<file path="src/rtl/tiny_host_if.sv">
// tiny_host_if: host-side wrapper for the pairing core.
// It takes four 198-bit operands as 7-word bursts, writes them into core RAM,
// runs the core, then streams the six 198-bit results back as 7-word bursts.
//
// Ports
//   clk, reset            clock, asynchronous active-low reset
//   in_valid/in_ready/in_data     operand word stream (32 bit)
//   out_valid/out_ready/out_data  result word stream (32 bit)
//   busy                  operand burst started, results not yet drained
//   err                   sticky run timeout (constant 0 unless enabled)
//   core_reset            hold to the core, high keeps it silent
//   core_sel/core_w/core_addr/core_data   core RAM access port
//   core_out/core_done    core read data (one cycle after address) and done flag
//
// Build option: define TINY_HOST_TIMEOUT_EN to bound the RUN state to
// RUN_TIMEOUT cycles; without it the block waits for the core indefinitely.
module tiny_host_if #(
   parameter int unsigned RUN_TIMEOUT = 1000000
) (
   input  logic         clk,
   input  logic         reset,
   input  logic         in_valid,
   output logic         in_ready,
   input  logic [31:0]  in_data,
   output logic         out_valid,
   input  logic         out_ready,
   output logic [31:0]  out_data,
   output logic         busy,
   output logic         err,
   output logic         core_reset,
   output logic         core_sel,
   output logic         core_w,
   output logic [5:0]   core_addr,
   output logic [197:0] core_data,
   input  logic [197:0] core_out,
   input  logic         core_done
);

   localparam int unsigned WORD_W    = 32;
   localparam int unsigned VAL_W     = 198;
   localparam int unsigned ADDR_W    = 6;
   localparam int unsigned LAST_WORD = 6;
   localparam int unsigned TOP_W     = VAL_W - LAST_WORD * WORD_W;
   localparam int unsigned RES_W     = VAL_W - WORD_W;
   localparam int unsigned RES_BASE  = 9;
   localparam int unsigned RES_CNT   = 6;
   localparam int unsigned LAST_OP   = 3;

   typedef enum logic [2:0] {
      S_LOAD, S_WRITE, S_START, S_RUN, S_READ, S_CAPTURE, S_UNLOAD
   } state_t;

   state_t             state, state_nxt;
   logic [2:0]         word_cnt;
   logic [1:0]         op_cnt;
   logic [2:0]         res_idx;
   logic [VAL_W-1:0]   in_buf;
   logic [RES_W-1:0]   res_buf;
   logic               done_q;
   logic               in_fire, out_fire, done_edge, last_word, timeout;
   logic               in_ready_nxt, out_valid_nxt, busy_nxt, core_reset_nxt;
   logic               core_sel_nxt, core_w_nxt;
   logic [ADDR_W-1:0]  core_addr_nxt;

   assign in_fire   = in_valid && in_ready;
   assign out_fire  = out_valid && out_ready;
   assign last_word = (word_cnt == 3'(LAST_WORD));
   // done_q follows core_done every cycle, so the value seen in START is the
   // reference for RUN: a core_done already high on entry is not an edge.
   assign done_edge = core_done && !done_q;
   assign core_data = in_buf;

   // Operand address map: xp, yp, xq, yq
   function automatic logic [ADDR_W-1:0] op_addr(input logic [1:0] idx);
      case (idx)
         2'd0:    op_addr = ADDR_W'(3);
         2'd1:    op_addr = ADDR_W'(5);
         2'd2:    op_addr = ADDR_W'(6);
         default: op_addr = ADDR_W'(7);
      endcase
   endfunction

`ifdef TINY_HOST_TIMEOUT_EN
   localparam int unsigned RUN_W = $clog2(RUN_TIMEOUT + 1);
   logic [RUN_W-1:0] run_cnt;

   // Fires on the RUN_TIMEOUT-th RUN cycle unless the core finishes that cycle
   assign timeout = (state == S_RUN) && !done_edge && (run_cnt == RUN_W'(RUN_TIMEOUT - 1));

   // RUN cycle counter and sticky error flag
   always_ff @(posedge clk or negedge reset) begin
      if (!reset) begin
         run_cnt <= '0;
         err     <= 1'b0;
      end else begin
         if (state == S_RUN) run_cnt <= run_cnt + RUN_W'(1);
         else                run_cnt <= '0;
         if (timeout) err <= 1'b1;
      end
   end
`else
   assign timeout = 1'b0;
   // No run bound in this build; RUN_TIMEOUT has no effect and err stays 0
   assign err = 1'b0 & (RUN_TIMEOUT == 32'd0);
`endif

   // State register
   always_ff @(posedge clk or negedge reset) begin
      if (!reset) state <= S_LOAD;
      else        state <= state_nxt;
   end

   // Next-state logic
   always_comb begin
      state_nxt = state;
      case (state)
         S_LOAD:    if (in_fire && last_word) state_nxt = S_WRITE;
         S_WRITE:   state_nxt = (op_cnt == 2'(LAST_OP)) ? S_START : S_LOAD;
         S_START:   state_nxt = S_RUN;
         S_RUN:     if (done_edge)    state_nxt = S_READ;
                    else if (timeout) state_nxt = S_LOAD;
         S_READ:    state_nxt = S_CAPTURE;
         S_CAPTURE: state_nxt = S_UNLOAD;
         S_UNLOAD:  if (out_fire && last_word)
                       state_nxt = (res_idx == 3'(RES_CNT)) ? S_LOAD : S_READ;
         default:   state_nxt = S_LOAD;
      endcase
   end

   // Output decode for the upcoming state; registered below
   always_comb begin
      in_ready_nxt   = 1'b0;
      out_valid_nxt  = 1'b0;
      core_reset_nxt = 1'b0;
      core_sel_nxt   = 1'b0;
      core_w_nxt     = 1'b0;
      core_addr_nxt  = '0;
      case (state_nxt)
         S_LOAD: begin
            in_ready_nxt   = 1'b1;
            core_reset_nxt = 1'b1;
         end
         S_WRITE: begin
            core_reset_nxt = 1'b1;
            core_sel_nxt   = 1'b1;
            core_w_nxt     = 1'b1;
            core_addr_nxt  = op_addr(op_cnt);
         end
         S_START:  core_reset_nxt = 1'b1;
         S_READ: begin
            core_sel_nxt  = 1'b1;
            core_addr_nxt = ADDR_W'(RES_BASE) + ADDR_W'(res_idx);
         end
         S_UNLOAD: out_valid_nxt = 1'b1;
         default:  ;
      endcase
      // Idle only when back in LOAD with no operand word held
      busy_nxt = (state_nxt != S_LOAD) || (state == S_WRITE) ||
                 ((state == S_LOAD) && (in_fire || word_cnt != 3'd0 || op_cnt != 2'd0));
   end

   // Output registers and datapath
   always_ff @(posedge clk or negedge reset) begin
      if (!reset) begin
         in_ready   <= 1'b1;
         out_valid  <= 1'b0;
         busy       <= 1'b0;
         core_reset <= 1'b1;
         core_sel   <= 1'b0;
         core_w     <= 1'b0;
         core_addr  <= '0;
         out_data   <= '0;
         in_buf     <= '0;
         res_buf    <= '0;
         word_cnt   <= '0;
         op_cnt     <= '0;
         res_idx    <= '0;
         done_q     <= 1'b0;
      end else begin
         in_ready   <= in_ready_nxt;
         out_valid  <= out_valid_nxt;
         busy       <= busy_nxt;
         core_reset <= core_reset_nxt;
         core_sel   <= core_sel_nxt;
         core_w     <= core_w_nxt;
         core_addr  <= core_addr_nxt;
         done_q     <= core_done;
         case (state)
            S_LOAD: if (in_fire) begin
               for (int k = 0; k < int'(LAST_WORD); k++)
                  if (word_cnt == 3'(k)) in_buf[k*WORD_W +: WORD_W] <= in_data;
               // Last word carries only the top bits; the rest is ignored
               if (last_word) in_buf[VAL_W-1 -: TOP_W] <= in_data[TOP_W-1:0];
               word_cnt <= last_word ? 3'd0 : word_cnt + 3'd1;
            end
            S_WRITE: op_cnt <= op_cnt + 2'd1;
            S_CAPTURE: begin
               out_data <= core_out[WORD_W-1:0];
               res_buf  <= core_out[VAL_W-1:WORD_W];
               res_idx  <= res_idx + 3'd1;
            end
            S_UNLOAD: if (out_fire) begin
               // Shift-out leaves zeros above the 6 top bits in the last word
               out_data <= res_buf[WORD_W-1:0];
               res_buf  <= res_buf >> WORD_W;
               word_cnt <= last_word ? 3'd0 : word_cnt + 3'd1;
               if (last_word && res_idx == 3'(RES_CNT)) res_idx <= 3'd0;
            end
            default: ;
         endcase
      end
   end

endmodule

</file>
<file path="config.mk">
export PLATFORM = asap7
export DESIGN_NAME = tiny_host_if
export DESIGN_NICKNAME = d
export VERILOG_FILES = /design/src/rtl/tiny_host_if.sv
export SDC_FILE = /design/constraint.sdc
export NUM_CORES = 1
export LEC_CHECK = 0
export ABC_AREA = 1
export BUFFER_PORTS_ARGS = -buffer_cell BUFx4_ASAP7_75t_R
export CAP_MARGIN = 10
export CORE_MARGIN = 0.75
export CORE_UTILIZATION = 51
export CORNER = TC
export DETAILED_ROUTE_END_ITERATION = 10
export GPL_TIMING_DRIVEN = 0
export PLACE_DENSITY = 0.85
export SYNTH_ARGS = -nofsm -noshare
export SYNTH_HDL_FRONTEND = slang
export SYNTH_SLANG_ARGS = --single-unit
</file>
<file path="constraint.sdc">
# times in ps, capacitances in fF
create_clock -name clk -period 290 [get_ports clk]
set_input_delay 14.5 -clock clk [delete_from_list [all_inputs] [get_ports clk]]
set_output_delay 14.5 -clock clk [all_outputs]
set_load 1 [all_outputs]
</file>
# Word-level counts from Yosys, hierarchy flattened
# Index checks and enable logic that the tools add are counted.
[totals]
output_inout_bits = 243
wordCells = 105
register_bits = 420
[op_classes]
muxes = 24
n_eq_ne = 23
add_sub_neg = 4
n_reduce_logical = 33
[ops]
columns = ["cell", "count"]
rows = [
  ["$pmux 166 s2", 1],
  ["$mux 166", 1],
  ["$pmux 32 s2", 1],
  ["$mux 32", 1],
  ["$eq 3x3->1 const B", 9],
  ["$mux 3", 9],
  ["$reduce_and 3->1", 9],
  ["$pmux 3 s7", 1],
  ["$eq 3x2->1 const B", 5],
  ["$pmux 3 s2", 2],
  ["$pmux 5 s2", 1],
  ["$eq 3x1->1 const B", 3],
  ["$logic_not 3->1", 3],
  ["$pmux 3 s3", 1],
  ["$logic_and 1x1->1", 7],
  ["$add 3x1->3 const B", 2],
  ["$ne 2x2->1 const B", 3],
  ["$reduce_bool 2->1", 3],
  ["$reduce_bool 3->1", 2],
  ["$add 4x3->5 const A", 1],
  ["$mux 1", 5],
  ["$eq 2x2->1 const B", 2],
  ["$logic_or 1x1->1", 4],
  ["$reduce_or 3->1", 1],
  ["7 further kinds", 7],
]

# Longest topological paths before layout
# Gate-level depths: netlist (run 1).
[depth]
depth_word = 7
ltp_mapped = 9

# Worst setup path before layout (run 1)
# No wires, ideal clock.
[synth_path]
path_type = "reg2reg"
from = "register state[0]"
to = "register res_buf[100]"
path_stages_with_launch = 9
period_less_slack_ps = 299.4
required_ps = 270.9
t_arrival_ps = 280.3
slack_ps = -9.4
n_path_buf = 3
path_cell_list = "DFFASRHQNx1 > INVx2 > NOR3x1 > BUFx3 > BUFx3 > BUFx3 > NAND2x1 > OA21x2 > AO21x1"
[synth_between]
elab_chain_len = 3
word_cells_on_any_way = 6
classes_between = "eq/ne: 3; mux: 1; reduce/logical: 2"
[synth_rtl]
columns = ["item", "line", "rtl"]
rows = [
  ["start, declared", "53", "state_t state, state_nxt;"],
  ["start signal, assigned", "110", "else state <= state_nxt;"],
  ["$eq 3x3->1", "188", "case (state)"],
  ["$ne 2x2->1 (no source line) or $reduce_bool 2->1 (tied branches)", "-", ""],
  ["$reduce_and 2->1 (no source line)", "-", ""],
  ["end signal, assigned", "199", "res_buf <= core_out[VAL_W-1:WORD_W];"],
  ["end signal, assigned", "205", "res_buf <= res_buf >> WORD_W;"],
  ["end, declared", "58", "logic [RES_W-1:0] res_buf;"],
]
# Parallel ways exist; a longest one is shown, timed or not.
# A chain may end at the register's enable or synchronous reset.

# Final worst setup path (run 1)
[layout_path]
from = "register state[2]"
to = "register in_buf[48], in the netlist core_data[48]"
[layout_between]
elab_chain_len = 2
[layout_rtl]
columns = ["item", "line", "rtl"]
rows = [
  ["$logic_not 3->1", "188", ""],
  ["$reduce_and 3->1 (no source line)", "-", ""],
  ["end signal, assigned by index", "191", "if (word_cnt == 3'(k)) in_buf[k*WORD_W +: WORD_W] <= in_data;"],
  ["end signal, assigned by index", "193", "if (last_word) in_buf[VAL_W-1 -: TOP_W] <= in_data[TOP_W-1:0];"],
  ["end, declared", "57", "logic [VAL_W-1:0] in_buf;"],
]
# No other way between the ends.

==> key figures, run 1 <==
Clock tree
  • Clock buffer depth: 3
  • Root Buffer: BUFx8
  • H-tree depth: 1
  • CTS clock-pin slew for the worst setup and hold paths: 17 ps
  • Clock Latency Late Sink: 97 ps
  • CTS buffer count: 23
  • Clk sink count: 419
  • CTS tree: built

Route
  • First-pass iteration count of the detailed router: 4
  • Routed vias/inst: 6.87
  • Post-route DRC: 0
  • Final wirelength: 9590 um
  • Drt wl/cell: 2.47 um
  • Starting DRC count in detailed routing: 631
  • Routed Antenna Nets: 0
  • Via count: 26641

Placement
  • DP Worst Slack: -56.5 ps
  • Dpl hpwl: 5680 um
  • GPL Wtd Cong: 0.612
  • # port buffers: 475

Floorplanning
  • Rows: 88
  • Die Area: 650 um2
  • Die Y: 25.5 um
  • Core area: 570 um2
  • Initial core utilization: 51.5%
  • Die Wd: 25.5 um
  • Io pins: 478

Pwr
  • Overall power: 7.52 mW
  • Leak pwr: 375 nW
  • Pwr dens: 17000 mW/mm2
  • VDD IR max: 6930 uV

Worst setup path
  • CP max stage delay: 66 ps
  • Crit path max-delay cell type: DFFASRHQNx1
  • Crit path max fanout: 10
  • Crit path kind: reg2reg
  • Crit start category: flip-flop
  • Critical Path Sink Type: flip-flop
  • Worst path required time: 379 ps
  • CP Cell Sequence: BUFx6f > AND2x4 > NAND2x2 > NOR2x2 > AND2x6 > NAND2x2 > BUFx6f > BUFx12f > NOR2x1 > AO21x2
  • Critical Path AT: 394 ps

STA
  • Final Critical Period: 305 ps
  • Setup_tns: -966 ps
  • Hold Vio Cnt, Final: 0
  • Hold slack: 4.20 ps
  • Period utilization: 105%
  • Worst Clk Skew: 11.3 ps
  • Slew headroom: 3.72%
  • FMAX: 3280 MHz
  • RSZ-0062 raised after global routing: yes
  • # setup viols final: 170
  • Slew Viols, Final: 0
  • Setup WS post-layout: -15.0 ps
  • Measured slew at the worst slew-check pin: 308 ps

Cells and area
  • Most frequent cells in the layout: BUFx2, BUFx4, DFFASRHQNx1, TIEHIx1, AO21x1
  • Most common cell after layout, fill and taps aside: BUFx2
  • Sequential Area: 159 um2
  • Fin nets: 3923
  • Fillers: 2055
  • Share of cells above drive strength 1: 44.6%
  • Antenna Cells: 0
  • Multi-input gate area: 113 um2
  • Syn-to-layout area delta: 50.5%

Global route
  • Total track usage: 16.4%
  • Largest net degree at the start of global routing: 129
  • Grt total ovfl: 0
  • Vias in the first global route: 24553
  • Global-route wire length before repair: 13500 um

Logic synthesis
  • Top cell type's share of synthesized area: 54.1%
  • #FFs+latches synth: 419
  • FFs w/ async S/R, synth: 100%
  • Netlist cell types: 31
  • Top area cells in the synthesized netlist: DFFASRHQNx1, NOR2x1, AO21x1
  • Top_reg_cell synth: DFFASRHQNx1
  • Syn Std Cell Area: 294 um2
  • Syn Inst Count: 2043
  • Sequential-to-total area share from yosys stat: 54.1%
  • Cell taking the most area after synthesis: DFFASRHQNx1
  • Synth warn: 1
  • Syn avg cell area: 0.144 um2

Outcome
  • Failing checks: setup timing
  • Status: finished, violations left

Worst hold path
  • Worst hold path type: in2reg

Job
  • Max_cap viols: 0
[report_power, final]
group          internal (mW)  switching, mW  total (mW)
registers               2.53          0.335        2.87
clock network          0.621          0.618        1.24
logic                   1.87           1.55        3.42
[stage by stage]
stage | cell area, um2 | utilization [%] | instances
after floorplan | 313 | - | 2462
after global placement | 367 | 64.4 | 3113
after detailed placement | 368 | 64.7 | 3116
after CTS | 429 | 75.3 | 3823
after global routing | 442 | 77.6 | 3880
final | 442 | 77.6 | 3880
[worst max-delay path, delay by kind of cell, from the launching register on]
| kind | cells | cell delay, ps |
|---|---|---|
| compound gates | 1 | 30 |
| buf+inv | 3 | 77 |
| flops | 1 | 66 |
| simple gates | 6 | 116 |
[Yosys cell counts, types with 3 or more instances]
library cell	n
AND2x2	5
AND2x4	3
AND3x1	3
AO21x1	347
AO21x2	27
AO22x1	34
AOI21x1	4
BUFx12f	3
BUFx2	73
BUFx3	24
BUFx4f	11
BUFx6f	11
DFFASRHQNx1	419
INVx1	324
INVx2	4
NAND2x1	179
NAND2x2	9
NOR2x1	373
OA21x2	167
OAI21x1	7
[flip-flops by register name, indices dropped and copies added, names as in the netlist, 2 cells and up]
name,count
out_data,32
state,3
res_idx,3
core_data,198
core_addr,5
res_buf,166
word_cnt,3
op_cnt,2
[routing by layer]
layer	routed length, um	track usage, %	part of all wire (%)	vias up
M1	-	-	-	9192
M2	2750	35.9	29	14055
M3	4960	36.2	52	2911
M4	1380	3.58	14	483
M5	502	4.59	5.2	0
M6	0	0	0	0
M7	0	0	0	-
[layout make-up]
| type | count | area share, % |
|---|---|---|
| clock inverter | 10 | 0.201 |
| sequential | 419 | 35.9 |
| tap | 176 | 1.16 |
| buffer | 122 | 3.69 |
| inverter | 328 | 3.28 |
| timing repair buffer | 1197 | 24.0 |
| tie | 421 | 4.17 |
| multi-input combinational | 1176 | 25.7 |
| clock buffer | 31 | 1.89 |
[cell families (layout without fill, tap and decap cells)]
kind of cell,Yosys count,count (layout),synth area share [%]
AO/OA/AOI/OAI,586,586,19.0
flip-flops,419,419,54.1
other,2,421,0.0298
XOR/XNOR,3,3,0.164
AND/OR/NAND/NOR,583,587,18.0
buffers and inverters,450,1688,8.69
[timing repair]
action                                  CTS  global route
gates cloned                              7            21
pin swaps                                 9            10
endpoints found under the setup margin  403           388
setup buffers                            25            16
endpoints found under the hold margin   613            20
hold buffers                            634            20
[final timing paths]
check | start | endpoint | slack (ps) | depth (start not counted)
setup reg to reg | state[2] | core_data[48] | -15 | 10
setup / recovery | state[2] | core_data[48] | -15 | 10
max in group asynchronous | reset | in_ready | 112 | 7
hold reg to reg | core_data[66] | core_data[66] | 69 | 2
min in group asynchronous | reset | res_buf[112] | 13 | 6
hold / removal | core_out[47] | res_buf[15] | 4 | 5
(Power assumes the default switching activity.)
==> inputs of run 2 (changes only) <==
--- a/config.mk
+++ b/config.mk
@@ -8,12 +8,13 @@
 export ABC_AREA = 1
 export BUFFER_PORTS_ARGS = -buffer_cell BUFx4_ASAP7_75t_R
 export CAP_MARGIN = 10
+export CORE_ASPECT_RATIO = 1.75
 export CORE_MARGIN = 0.75
-export CORE_UTILIZATION = 51
+export CORE_UTILIZATION = 40
 export CORNER = TC
 export DETAILED_ROUTE_END_ITERATION = 10
 export GPL_TIMING_DRIVEN = 0
-export PLACE_DENSITY = 0.85
+export PLACE_DENSITY = 0.71
 export SYNTH_ARGS = -nofsm -noshare
 export SYNTH_HDL_FRONTEND = slang
 export SYNTH_SLANG_ARGS = --single-unit
==> run 2 against run 1 <==
Net effect: the run still ends with setup timing unresolved; wire length is 5.0% higher; register-to-register slack worse by 6 ps; via count is 2.3% lower; sequential cell count stayed put; sequential power hardly changed; largest power group unchanged; die area is 26% higher; critical path depth stayed put; largest cell class unchanged; cell area is 5.3% higher; maximum frequency is 1.8% lower; clock skew is 1.9 ps lower.
==> key figures, run 2 (synthesis results as in run 1) <==
Worst setup path
  • Critical Path Sink Type: flip-flop
  • Crit path max-delay cell type: DFFASRHQNx1
  • R2r worst-path depth: 10 (unchanged)
  • Crit path kind: reg2reg
  • Crit start category: flip-flop
  • Buf+Inv Stages, Crit Path: 3 (unchanged)
  • CP top delay family: simple AND/OR/NAND/NOR gates
  • Crit path max fanout: 7 (-3)
  • Worst path required time: 374 ps (-5 ps)
  • CP Cell Sequence: BUFx3 > AND2x4 > NAND2x2 > NOR2x2 > AND2x4 > NAND2x2 > BUFx12f > BUFx12f > NOR2x2 > AO21x2
  • Critical Path AT: 394 ps (about the same)
  • Levels on crit path: 10 (unchanged)
  • CP max stage delay: 63 ps (-2 ps)

Route
  • Drt wl/cell: 2.51 um (+1.4%)
  • First-pass iteration count of the detailed router: 4 (unchanged)
  • Routed vias/inst: 6.48 (-5.6%)
  • Final wirelength: 10100 um (+5.0%)
  • Via count: 26037 (-2.3%)
  • Post-route DRC: 0 (unchanged)
  • Starting DRC count in detailed routing: 387 (-39%)
  • Routed Antenna Nets: 0 (unchanged)

Job
  • Max_cap viols: 0 (unchanged)

Global route
  • Grt total ovfl: 0 (unchanged)
  • Global-route wire length before repair: 13700 um (+1.7%)
  • Total track usage: 13.4% (-3.1 points)
  • Vias in the first global route: 24103 (-1.8%)
  • Largest net degree at the start of global routing: 119 (-7.8%)

Floorplanning
  • Die Wd: 22.0 um (-14%)
  • Die Y: 37.3 um (+46%)
  • Io pins: 478 (unchanged)
  • Die Area: 821 um2 (+26%)
  • Initial core utilization: 40.2% (-11 points)
  • Rows: 132 (+50%)
  • Core area: 729 um2 (+28%)

STA
  • RSZ-0062 raised after global routing: yes
  • Setup WS post-layout: -20.6 ps (-5.65 ps)
  • Hold Vio Cnt, Final: 0 (unchanged)
  • Slew Viols, Final: 0 (unchanged)
  • FMAX: 3220 MHz (-1.8%)
  • Slew headroom: 18.0% (+14 points)
  • Measured slew at the worst slew-check pin: 262 ps (-45.8 ps)
  • Period utilization: 107% (+1.9 points)
  • Final Critical Period: 311 ps (+5.65 ps)
  • Worst Clk Skew: 9.34 ps (-1.93 ps)
  • Setup_tns: -2546 ps (-1580 ps)
  • # setup viols final: 276 (+62%)

Placement
  • Dpl cells: 3204 (+2.8%)
  • Dpl hpwl: 6560 um (+16%)
  • # port buffers: 475 (unchanged)
  • GPL Wtd Cong: 0.590 (-3.5%)

Clock tree
  • Clock buffer depth: 3 (unchanged)
  • H-tree depth: 1 (unchanged)
  • Clock Latency Late Sink: 95 ps (about the same)
  • CTS tree: built
  • Clk sink count: 419 (unchanged)
  • CTS clock-pin slew for the worst setup and hold paths: 18 ps (about the same)
  • Root Buffer: BUFx8
  • CTS buffer count: 22 (-4.3%)

Cells and area
  • Non-filler cells in the finished layout: 4019 (+3.6%)
  • Syn-to-layout area delta: 58.5%
  • Antenna Cells: 0 (unchanged)
  • Max reg flops: 198 (unchanged)
  • Most common cell after layout, fill and taps aside: BUFx2
  • Sequential Area: 159 um2 (unchanged)
  • Fin nets: 3977 (+1.4%)
  • Multi-input gate area: 120 um2 (+6.1%)
  • Most frequent cells in the layout: BUFx2, BUFx4, DFFASRHQNx1, TIEHIx1, AO21x1
  • Share of cells above drive strength 1: 48.6% (+4.0 points)
  • Fillers: 3099 (+51%)

Pwr
  • VDD IR max: 6830 uV (-1.4%)
  • Leak pwr: 426 nW (+13%)
  • Pwr dens: 16500 mW/mm2 (-3.2%)

Worst hold path
  • Worst hold path type: in2reg
  • Cells on Worst Hold Path: 5 (unchanged)

Outcome
  • Status: finished, violations left
  • Failing checks: setup timing
[run 2: final timing paths]
check,from,slack [ps],to
worst max-delay path,state[2],-21,core_data[50]
worst min-delay path,core_out[147],5,res_buf[115]
worst max register to register,state[2],-21,core_data[50]
worst min register to register,core_data[31],69,core_data[31]
max in group asynchronous,reset,94,core_data[145]
min in group asynchronous,reset,12,out_data[3]
[run 2: metrics by stage]
step	util (%)	area, um2	setup WS [ps]	total power [mW]	hold slack, ps
floorplan	-	313	-6.19	4.61	-12.2
global placement	50.7	369	-241	5.80	28.5
detailed placement	50.9	371	-69.8	5.83	21.1
CTS	60.0	438	-10.5	7.32	-0.367
global route	63.8	465	-28.6	7.87	-0.281
finish	63.8	465	-20.6	7.66	4.98
[run 2: cell type report]
| type | count | share of cell area, % |
|---|---|---|
| Buffer | 118 | 4.17 |
| Clock buffer | 29 | 1.73 |
| Clock inverter | 8 | 0.154 |
| Inverter | 328 | 3.12 |
| Multi-Input combinational cell | 1175 | 25.9 |
| Sequential cell | 419 | 34.1 |
| Tap cell | 264 | 1.65 |
| Tie cell | 421 | 3.96 |
| Timing Repair Buffer | 1257 | 25.2 |
[run 2: routing by layer]
metal	global-route usage (%)	routed length, um	up-vias	part of all wire [%]
M7	0	0	-	0
M6	0	0	0	0
M5	2.60	353	2	3.5
M4	5.36	1560	255	16
M3	30.5	5490	2488	55
M2	26.3	2660	13995	26
M1	-	-	9297	-
[run 2: worst register-to-register path: stages (launching register included)]
cell,delay [ps]
DFFASRHQNx1,63
BUFx3,29
AND2x4,22
NAND2x2,14
NOR2x2,16
AND2x4,30
NAND2x2,22
BUFx12f,25
BUFx12f,34
NOR2x2,15
AO21x2,28
[run 2: timing repair]
item	in CTS	in global routing
hold buffers	657	15
cloned	15	37
endpoints found under the setup margin	403	392
pin swaps	15	30
hold endpoints to repair	628	15
setup buffers	24	37
[run 2: power breakdown]
group,total [mW],internal [mW],switching [mW]
registers,2.88,2.53,0.349
clock network,1.20,0.598,0.605
logic,3.58,1.99,1.59
